==> config.mk <==
export PLATFORM = asap7
export DESIGN_NAME = periph_bus_bridge
export DESIGN_NICKNAME = d
export VERILOG_FILES = /design/src/rtl/periph_bus_bridge.sv
export SDC_FILE = /design/constraint.sdc
export NUM_CORES = 1
export LEC_CHECK = 0
export ABC_AREA = 1
export BUFFER_PORTS_ARGS = -buffer_cell BUFx3_ASAP7_75t_R
export CAP_MARGIN = 40
export CELL_PAD_IN_SITES_DETAIL_PLACEMENT = 1
export CELL_PAD_IN_SITES_GLOBAL_PLACEMENT = 2
export CORE_MARGIN = 1
export CORE_UTILIZATION = 32
export CORNER = TC
export DETAILED_ROUTE_END_ITERATION = 10
export PLACE_DENSITY = 0.85
export SETUP_SLACK_MARGIN = 2.0
export SLEW_MARGIN = 20
export SYNTH_ARGS = -nofsm -noshare
export SYNTH_HDL_FRONTEND = slang
export SYNTH_SLANG_ARGS = --single-unit
==> constraint.sdc <==
# times in ps, capacitances in fF
create_clock -name clk -period 575 [get_ports clk]
set_clock_uncertainty 15 [all_clocks]
set_input_delay 115 -clock clk [delete_from_list [all_inputs] [get_ports clk]]
set_output_delay 115 -clock clk [all_outputs]
set_load 5 [all_outputs]
==> src/rtl/periph_bus_bridge.sv <==
// periph_bus_bridge: decodes the FemtoRV32 data bus into N_SLAVES one-hot
// selects and registers each transaction. It supports per-slave wait states,
// CPU stall signals, and a bus timeout with sticky error capture.
// Slave 0 is the default (RAM) target for any address outside the peripheral pages.
module periph_bus_bridge #(
  parameter int unsigned N_SLAVES  = 7,
  parameter logic [15:0] BASE_PAGE = 16'h0040,
  parameter int unsigned TIMEOUT   = 255,
  parameter logic [31:0] ERR_DATA  = 32'h6666_6666
) (
  input  logic                     clk,
  input  logic                     resetn,
  input  logic [31:0]              cpu_addr,
  input  logic [31:0]              cpu_wdata,
  input  logic [3:0]               cpu_wmask,
  input  logic                     cpu_rstrb,
  output logic [31:0]              cpu_rdata,
  output logic                     cpu_rbusy,
  output logic                     cpu_wbusy,
  output logic [N_SLAVES-1:0]      s_cs,
  output logic                     s_rd,
  output logic                     s_wr,
  output logic [31:0]              s_addr,
  output logic [31:0]              s_wdata,
  output logic [3:0]               s_wmask,
  input  logic [32*N_SLAVES-1:0]   s_rdata,
  input  logic [N_SLAVES-1:0]      s_ready,
  input  logic                     err_clr,
  output logic                     err_flag,
  output logic [31:0]              err_addr
);

  // The counter only has to reach TIMEOUT-1.
  localparam int unsigned CW = (TIMEOUT > 1) ? $clog2(TIMEOUT) : 1;

  typedef enum logic [1:0] {
    S_IDLE,
    S_ACCESS,
    S_WAIT,
    S_DONE
  } state_t;

  state_t              state;
  logic                is_wr;
  logic [CW-1:0]       tcount;

  logic                wr_req;
  logic                rd_req;
  logic                in_xfer;
  logic                ready_hit;
  logic                expire;
  logic [16:0]         page_off;
  logic [N_SLAVES-1:0] cs_dec;
  logic [31:0]         rdata_mux;

  // A write takes priority over a read; a read is dropped if both are requested.
  assign wr_req  = |cpu_wmask;
  assign rd_req  = cpu_rstrb & ~wr_req;
  assign in_xfer = (state == S_ACCESS) || (state == S_WAIT);

  // The selected slave is already one-hot on s_cs, so ready is qualified by it.
  assign ready_hit = |(s_ready & s_cs);
  assign expire    = (TIMEOUT != 0) && (tcount == CW'(TIMEOUT - 1));

  // Stall the CPU from the request cycle until the DONE cycle.
  assign cpu_rbusy = ((state == S_IDLE) & rd_req) | (in_xfer & ~is_wr);
  assign cpu_wbusy = ((state == S_IDLE) & wr_req) | (in_xfer & is_wr);

  // Address decode: page offsets 0..N_SLAVES-2 map to slaves 1..N_SLAVES-1.
  // A page below BASE_PAGE wraps into bit 16 and never matches.
  always_comb begin
    // NOTE: every always_comb output gets a default first so no latch is inferred.
    page_off = {1'b0, cpu_addr[31:16]} - {1'b0, BASE_PAGE};
    cs_dec   = '0;
    for (int k = 1; k < int'(N_SLAVES); k++) begin
      cs_dec[k] = (page_off == 17'(k - 1));
    end
    cs_dec[0] = ~(|cs_dec);
  end

  // Read-data mux driven by the registered one-hot select.
  always_comb begin
    rdata_mux = '0;
    for (int k = 0; k < int'(N_SLAVES); k++) begin
      if (s_cs[k]) rdata_mux = rdata_mux | s_rdata[32*k +: 32];
    end
  end

  // Transaction FSM together with its registered strobes, read data and error capture.
  always_ff @(posedge clk or negedge resetn) begin
    if (!resetn) begin
      state     <= S_IDLE;
      is_wr     <= 1'b0;
      tcount    <= '0;
      cpu_rdata <= '0;
      s_cs      <= '0;
      s_rd      <= 1'b0;
      s_wr      <= 1'b0;
      s_addr    <= '0;
      s_wdata   <= '0;
      s_wmask   <= '0;
      err_flag  <= 1'b0;
      err_addr  <= '0;
    end else begin
      // NOTE: state is updated with non-blocking assignments so every register samples pre-edge values.
      s_rd <= 1'b0;
      s_wr <= 1'b0;
      if (err_clr) begin
        err_flag <= 1'b0;
        err_addr <= '0;
      end

      case (state)
        S_IDLE: begin
          if (wr_req || rd_req) begin
            state   <= S_ACCESS;
            is_wr   <= wr_req;
            s_addr  <= cpu_addr;
            s_wdata <= cpu_wdata;
            s_wmask <= cpu_wmask;
            s_cs    <= cs_dec;
            s_rd    <= rd_req;
            s_wr    <= wr_req;
            tcount  <= '0;
          end
        end

        S_ACCESS, S_WAIT: begin
          tcount <= tcount + CW'(1);
          if (ready_hit) begin
            state <= S_DONE;
            s_cs  <= '0;
            if (!is_wr) cpu_rdata <= rdata_mux;
          end else if (expire) begin
            state    <= S_DONE;
            s_cs     <= '0;
            if (!is_wr) cpu_rdata <= ERR_DATA;
            // A timeout overrides a clear issued in the same cycle.
            err_flag <= 1'b1;
            if (!err_flag || err_clr) err_addr <= s_addr;
          end else begin
            state <= S_WAIT;
          end
        end

        S_DONE: state <= S_IDLE;

        default: state <= S_IDLE;
      endcase
    end
  end

endmodule

==> out/results.txt, run 1 <==
RR Endpoint: err_addr[10]
DRT Wirelength: 4.33 mm
Synth-to-Final Area Change: 40.2%
TNS Setup: 0 ps
Clk network pwr share: 0.172
Hold buffer count at cts: 0
First drt pass iteration count: 4
Mapped cell area: 130 um2
Worst-Margin Slew: 235 ps
Number of cells on the critical path: 5
Crit start category: flop
Count of different cell masters after synthesis: 29
Switch share: 0.426
CP Class: flop to primary output
Number of global-route vias before repair: 10800
CTS root buffer: BUFx4
Crit path largest cell delay: 67 ps
WP buf/inv: 1
Crit path from: state[0]
Setup violators final: 0
Via Count: 11100
Final worst slack: 136 ps
Initial Util: 0.324
HPWL Detailed: 3.50 mm
Slew Limit Fails: 0
Top Ports: 447
Data arrival, critical path: 309 ps
HP Class: input pin to asynchronous set/reset pin
Pwr Density: 9420 nW/um2
Placed inst area: 177 um2
Most used cell, CP: AND2x2
Design Area, Final: 183 um2
Worst skew pair latency: 85 ps
Setup crit end: cpu_rbusy
H-tree depth: 4
Max clock buf depth: 2
Post-route minimum period: 439 ps
Largest net degree at the start of global routing: 115
GP Congestion: 0.579
Cell Chain, Critical Path: AND2x2 > NOR2x1 > AND2x2 > AO21x1 > BUFx3
Syn_area_per_cell: 0.137 um2
Total power: 1.72 mW
Unrepaired setup endpoints after global routing: false
Reg2reg start: state[0]
Switch Pwr: 0.733 mW
Critical Path Sink Type: primary output
Flop-to-flop setup slack: 191 ps
Combinational Power Share: 0.519
Worst-path clk slew: 15 ps
Die height: 22.2 um
Fmax: 2280 MHz
Syn Inst Count: 954
Commonest non-fill, non-tap cells in the layout: BUFx3, INVx1, DFFASRHQNx1, TIEHIx1, NAND2x1
Die area: 492 um2
GRT Util Overall: 0.104
Global-route wire length before repair: 6.29 mm
Leading cell type in the layout, fill and taps excluded: BUFx3
Yosys warns: 1
Antenna cells: 0
Sequential share of power: 0.309
Seq/Total Area, Yosys: 0.445
Final period utilization: 0.763
Share of cells above drive strength 1: 0.386
Worst vdd ir: 4550 uV
Worst path required time: 445 ps
Die width: 22.2 um
CP max FO: 11
Vias per inst: 6.60
Clock sinks: 153
Final Hold Viols: 0
CTS buffer count: 17
CTS tree: built
P_leak: 150 nW
WHS: 25.3 ps
Number of max-cap violations: 0
Internal Power: 0.988 mW
Slew HR: 0.266
Core Area: 402 um2
Worst r2r path cells: 9
Wire per inst: 2.56 um
Status: finished clean
Routed Antenna Nets: 0
Drt drc: 0
Port bufs: 446
Row cnt: 74
Detailed Route Iter0 Violations: 183
DP Worst Slack: 157 ps
Number of synthesized register bits: 153
Post-CTS setup repair buffer count: 0
Grt ovf: 0
Critical-path top delay cell: DFFASRHQNx1
Top Family by Delay on Critical Path: simple AND/OR/NAND/NOR gates
Post-CTS sizing: 0
Final net count: 1831
==> worst reg2reg max path, delay by kind of cell (launching register included) <==
kind                   cells  stage delay [ps]
buffers and inverters      3              125
AND/OR/NAND/NOR            5              142
flip-flops                 1               67
AO/OA/AOI/OAI              1               12
==> worst min-delay path by stage <==
stage / slack [ps] / cells past startpoint / to / startpoint
after global routing: 20 / 1 / cpu_rdata[7] / resetn
after CTS: 25 / 1 / cpu_rdata[7] / resetn
after detailed placement: 41 / 1 / s_cs[5] / s_cs[5]
after floorplan: 39 / 1 / s_cs[5] / s_cs[5]
final: 25 / 1 / cpu_rdata[7] / resetn
after global placement: 41 / 1 / err_addr[17] / s_addr[17]
==> stage by stage <==
stage,cells,utilization
6_report,1689,0.454
5_1_grt,1689,0.454
2_1_floorplan,1106,-
4_1_cts,1689,0.454
3_3_place_gp,1656,0.440
3_5_place_dp,1657,0.441
==> synth_stat cells (all sizes together) <==
master	instances	share of area
AND2	25	0.017
AND3	28	0.019
AND4	11	0.0086
AND5	1	0.00090
AO21	40	0.027
AO22	51	0.051
AO221	16	0.018
AOI21	28	0.025
AOI211	1	0.0013
AOI22	24	0.027
BUF	58	0.037
DFFASRHQN	153	0.45
INV	167	0.057
NAND2	141	0.096
NAND3	2	0.0025
NOR2	57	0.038
OA21	58	0.045
OAI21	66	0.059
OAI22	7	0.0078
OR2	2	0.0013
OR3	6	0.0040
OR4	4	0.0031
TIEHI	1	0.00034
XOR2	7	0.0086
==> final cells by class <==
type,count,area [um2]
Clock buffer,24,4.68
Clock inverter,8,0.671
Fill cell,2714,220
Inverter,167,7.41
Multi-Input combinational cell,575,60.0
Sequential cell,153,58.0
Tap cell,148,4.32
Tie cell,153,6.69
Timing Repair Buffer,461,40.9
==> flip-flops by register name, indices dropped and copies added (netlist names) <==
signal and cells:
cpu_rdata 32, err_addr 32, err_flag 1, is_wr 1, s_addr 32, s_cs 7
s_rd 1, s_wdata 32, s_wmask 4, s_wr 1, state 2, tcount 8
==> power by group through the flow <==
stage | clock [mW] | sequential (mW) | combinational, mW
after global placement | 0 | 0.537 | 0.894
after floorplan | 0 | 0.523 | 0.630
after CTS | 0.301 | 0.533 | 0.902
after detailed placement | 0 | 0.538 | 0.900
final | 0.296 | 0.532 | 0.893
after global routing | 0.312 | 0.540 | 0.934
==> cell families after synthesis <==
family | share of synthesized area
XOR/XNOR | 0.00862
flip-flops | 0.445
other | 0.000336
AO/OA/AOI/OAI | 0.262
AND/OR/NAND/NOR | 0.190
buffers and inverters | 0.0940
==> metal layers <==
metal  wire length (um)  global-route usage
M2                 1480               0.217
M3                 1780               0.181
M4                  719              0.0769
M5                  350              0.0468
M6                    0                   0
M7                    0                   0
(Power assumes the default switching activity.)
==> run 2, diff against run 1 <==
- CORE_UTILIZATION: 32 -> 27
- PLACE_DENSITY: 0.85 -> 0.76
- clock period: 575 -> 380 ps (I/O delays scaled with it)
==> out/results.txt, run 2 (same netlist as run 1, synthesis figures left out) <==
CP Class: flop to primary output
Critical Path Sink Type: primary output
Leading cell type in the layout, fill and taps excluded: BUFx3
Antenna cells: 0 (unchanged)
Vias per inst: 6.42 (-2.7%)
HP Class: input pin to asynchronous set/reset pin
Final Core Density: 0.397 (-0.0573)
Top Ports: 447 (unchanged)
CTS tree: built
Synth-to-Final Area Change: 46.0%
Data arrival, critical path: 273 ps (-36 ps)
GRT Util Overall: 0.0937 (-0.0107)
Routed Antenna Nets: 0 (unchanged)
Max clock buf depth: 2 (unchanged)
P_leak: 159 nW (+6.1%)
Grt ovf: 0 (unchanged)
Crit start category: flop
Share of cells above drive strength 1: 0.412 (+0.0258)
Final period utilization: 0.959
Slew HR: 0.565 (+0.299)
Setup violators final: 0 (unchanged)
Row cnt: 81 (+9.5%)
Die height: 24.0 um (+8.1%)
Worst-Margin Slew: 139 ps (-95.8 ps)
GP Congestion: 0.553 (-4.5%)
CTS buffer count: 17 (unchanged)
Final worst slack: 15.6 ps (-120 ps)
Core Area: 479 um2 (+19%)
HPWL Detailed: 3.55 mm (+1.5%)
TNS Setup: 0 ps (unchanged)
Drt drc: 0 (unchanged)
DP Worst Slack: 50.2 ps (-107 ps)
H-tree depth: 4 (unchanged)
Number of global-route vias before repair: 10900 (+0.75%)
Clock sinks: 153 (unchanged)
Pwr Density: 14500 nW/um2 (+54%)
Worst-path clk slew: 13 ps (-2 ps)
Die area: 574 um2 (+17%)
Commonest non-fill, non-tap cells in the layout: BUFx3, INVx1, DFFASRHQNx1, TIEHIx1, NAND2x1
Worst path required time: 289 ps (-156 ps)
CP max FO: 33 (+22)
WL M3: 1.84 mm (+3.5%)
Number of max-cap violations: 0 (unchanged)
M2 WL: 1.69 mm (+14%)
Status: finished clean
Die width: 24.0 um (+8.1%)
Detailed Route Iter0 Violations: 247 (+35%)
Global-route wire length before repair: 6.68 mm (+6.2%)
Design Area, Final: 190 um2 (+4.1%)
DRT Wirelength: 4.48 mm (+3.4%)
Wire per inst: 2.53 um (-1.2%)
CTS root buffer: BUFx8
Final Hold Viols: 0 (unchanged)
Via Count: 11400 (+1.9%)
Slew Limit Fails: 0 (unchanged)
Placed inst area: 179 um2 (+0.97%)
Initial Util: 0.272 (-0.0520)
Worst skew pair latency: 80 ps (-6 ps)
Final net count: 1897 (+3.6%)
Unrepaired setup endpoints after global routing: false
First drt pass iteration count: 4 (unchanged)
M4 wire len: 669 um (-7.0%)
Post-route minimum period: 364 ps
Fmax: 2740 MHz
Worst vdd ir: 5410 uV (+19%)
Largest net degree at the start of global routing: 47 (-59%)
Port bufs: 446 (unchanged)
run 2: worst paths after layout:
check / from / endpoint / slack, ps / cells after the start
worst max-delay path: s_cs[5] / s_cs[5] / 16 / 3
worst min-delay path: resetn / s_wdata[10] / 6 / 2
worst max register to register: state[0] / err_addr[31] / 43 / 9
worst min register to register: s_addr[17] / err_addr[17] / 36 / 1
max in group asynchronous: resetn / cpu_rdata[18] / 221 / 3
min in group clk: cpu_addr[31] / s_addr[31] / 7 / 2
run 2: timing repair:
item	4_1_cts	5_1_grt
pin swaps	2	2
hold buffers	46	3
setup buffers	2	2
endpoints found under the hold margin	54	3
setup endpoints to repair	1	2
resized for setup	2	2
run 2: area by class of cell:
| cell class | instances | area (um2) |
|---|---|---|
| tie cells | 153 | 6.69 |
| well taps | 162 | 4.72 |
| flip-flops and latches | 153 | 58.0 |
| clock inverters | 13 | 1.34 |
| repair buffers | 527 | 46.2 |
| clock buffers | 19 | 5.69 |
| fillers | 3029 | 289 |
| multi-input cells | 575 | 60.2 |
| inverters | 167 | 7.41 |
run 2: worst max-delay path, cell delays in order, from the launching register on:
cell and delay (ps):
DFFASRHQNx1 66, INVx1 20, BUFx4 46, BUFx3 41
run 2: layer usage:
layer  track usage  up-vias  share of wire
M1               -     4249              -
M6               0        0              0
M7               0        -              0
M4          0.0620      217           0.15
M3           0.160      811           0.41
M5          0.0392        0          0.061
M2           0.207     6086           0.38
run 2: power breakdown:
part / internal (mW) / switching (mW) / total (mW)
combinational: 0.596 / 0.794 / 1.39
sequential: 0.669 / 0.137 / 0.807
clock: 0.332 / 0.227 / 0.560
run 2: through the flow:
| stage | hold WS [ps] | std cells | power, mW |
|---|---|---|---|
| floorplan | 39.1 | 1106 | 1.75 |
| global placement | 41.1 | 1684 | 2.19 |
| detailed placement | 41.9 | 1684 | 2.20 |
| CTS | 0.0353 | 1764 | 2.78 |
| global route | 0.310 | 1769 | 2.87 |
| finish | 6.02 | 1769 | 2.76 |
==> run 3, diff against run 2 <==
- CORE_UTILIZATION: 27 -> 30
- PLACE_DENSITY: 0.76 -> 0.8
- clock period: 380 -> 345 ps (I/O delays scaled with it)
==> out/results.txt, run 3 (same netlist as run 1, synthesis figures left out) <==
Slew Limit Fails: 0 (unchanged)
Top Ports: 447 (unchanged)
Antenna cells: 0 (unchanged)
Number of global-route vias before repair: 11100 (+1.8%)
Clk network pwr share: 0.167 (-0.036)
Routed Antenna Nets: 0 (unchanged)
Worst vdd ir: 5150 uV (-4.8%)
Share of cells above drive strength 1: 0.423 (+0.0115)
HP Class: input pin to flop
Worst path required time: 261 ps (-28 ps)
H-tree depth: 4 (unchanged)
Leading cell type in the layout, fill and taps excluded: BUFx3
Largest net degree at the start of global routing: 70 (+49%)
TNS Setup: -18.7 ps (-18.7 ps)
Detailed Route Iter0 Violations: 207 (-16%)
P_leak: 162 nW (+1.9%)
Total power: 2.93 mW (+6.3%)
GRT Util Overall: 0.103 (+0.00942)
CP max FO: 3 (-91%)
Fmax: 2810 MHz
CTS buffer count: 17 (unchanged)
Internal Power: 1.68 mW (+5.2%)
Crit start category: flop
Row cnt: 76 (-6.2%)
Worst-path clk slew: 17 ps (+4 ps)
CTS root buffer: BUFx4
Post-route minimum period: 356 ps
Initial Util: 0.305 (+0.0337)
WL M3: 1.99 mm (+8.0%)
CP Class: flop to primary output
M4 wire len: 692 um (+3.4%)
Sequential share of power: 0.302 (+0.009)
Vias per inst: 6.49 (+1.1%)
Slew HR: 0.591 (+0.0260)
Critical Path Sink Type: primary output
Final period utilization: 1.03
WHS: 5.45 ps (-0.566 ps)
Switch share: 0.426 (+0.00577)
Via Count: 11600 (+2.3%)
Die width: 22.8 um (-4.7%)
Placed inst area: 179 um2 (-0.29%)
Core Area: 427 um2 (-11%)
Worst-Margin Slew: 131 ps (-8.32 ps)
Setup violators final: 2 (+2)
HPWL Detailed: 3.56 mm (+0.27%)
CTS tree: built
GP Congestion: 0.572 (+3.5%)
Synth-to-Final Area Change: 47.1%
Die height: 22.8 um (-4.7%)
Wire per inst: 2.57 um (+1.7%)
Pwr Density: 15300 nW/um2 (+5.4%)
Commonest non-fill, non-tap cells in the layout: BUFx3, INVx1, DFFASRHQNx1, TIEHIx1, NAND2x1
M2 WL: 1.62 mm (-4.7%)
Switch Pwr: 1.25 mW (+7.7%)
Design Area, Final: 192 um2 (+0.77%)
Global-route wire length before repair: 6.69 mm (+0.16%)
DP Worst Slack: 25.9 ps (-24.3 ps)
Crit path largest cell delay: 71 ps (+5 ps)
Clock sinks: 153 (unchanged)
Drt drc: 0 (unchanged)
Data arrival, critical path: 272 ps (-2 ps)
Final worst slack: -10.7 ps (-26.3 ps)
Number of max-cap violations: 0 (unchanged)
Cell Chain, Critical Path: NOR2x1 > NOR2x2 > AND2x4 > AO21x1 > BUFx6f
DRT Wirelength: 4.61 mm (+2.9%)
Critical-path top delay cell: DFFASRHQNx1
Max clock buf depth: 2 (unchanged)
Status: complete, but fails checks
Final net count: 1930 (+1.7%)
Port bufs: 446 (unchanged)
Final Hold Viols: 0 (unchanged)
Combinational Power Share: 0.531 (+0.027)
Die area: 522 um2 (-9.2%)
Flop-to-flop setup slack: 20 ps (-23 ps)
Grt ovf: 0 (unchanged)
Unrepaired setup endpoints after global routing: true
Worst skew pair latency: 86 ps (+7 ps)
First drt pass iteration count: 5 (+1)
Violated checks: setup timing
==> run 3: cell count changes in the layout (fill, tap and decap cells not counted), sizes merged <==
cell | previous run | this run
BUF | 546 | 584
INV | 179 | 173
==> run 3: per-stage QoR <==
step,cells,util
global placement,1672,0.418
detailed placement,1672,0.418
global route,1791,0.449
CTS,1767,0.443
finish,1791,0.449
floorplan,1106,-
==> run 3: cell type report <==
class,count,area (um2)
fill,2895,235
multi-input combinational,575,60.2
sequential,153,58.0
timing repair buffer,560,49.6
inverter,167,7.41
tie,153,6.69
clock buffer,24,4.51
tap,152,4.43
clock inverter,7,0.860
==> run 3: routing by layer <==
metal  part of all wire  vias up  global-route usage
M7                    0        -                   0
M6                    0        0                   0
M5                0.068        0              0.0455
M4                 0.15      258              0.0696
M3                 0.43      794               0.184
M2                 0.35     6262               0.214
M1                    -     4314                   -
==> run 3: power by group through the flow <==
| stage | combinational, mW | clock (mW) | sequential, mW |
|---|---|---|---|
| 2_1_floorplan | 1.05 | 0 | 0.872 |
| 3_3_place_gp | 1.51 | 0 | 0.893 |
| 3_5_place_dp | 1.52 | 0 | 0.895 |
| 4_1_cts | 1.56 | 0.495 | 0.886 |
| 5_1_grt | 1.63 | 0.513 | 0.898 |
| 6_report | 1.56 | 0.488 | 0.885 |
==> run 3: path summary, 6_finish.rpt <==
kind | to | cells after the start | from
worst max register to register | err_addr[6] | 10 | state[1]
min in group asynchronous | s_addr[1] | 3 | resetn
worst min register to register | err_addr[16] | 1 | s_addr[16]
worst max-delay path | cpu_rbusy | 5 | state[1]
max in group asynchronous | cpu_rdata[9] | 4 | resetn
worst min-delay path | s_addr[11] | 3 | cpu_addr[11]
==> run 3: critical path, delay by kind of cell, from the launching register on <==
kind,cells,cell delay (ps)
flip-flops,1,71
AND/OR/NAND/NOR,3,67
AO/OA/AOI/OAI,1,25
buffers and inverters,1,22
==> run 3: timing repair <==
| action | 4_1_cts | 5_1_grt |
|---|---|---|
| hold endpoints to repair | 95 | 19 |
| resized for setup | 29 | 20 |
| setup endpoints to repair | 9 | 9 |
| setup buffers | 4 | 5 |
| pin swaps | 3 | 1 |
| hold buffers | 60 | 19 |
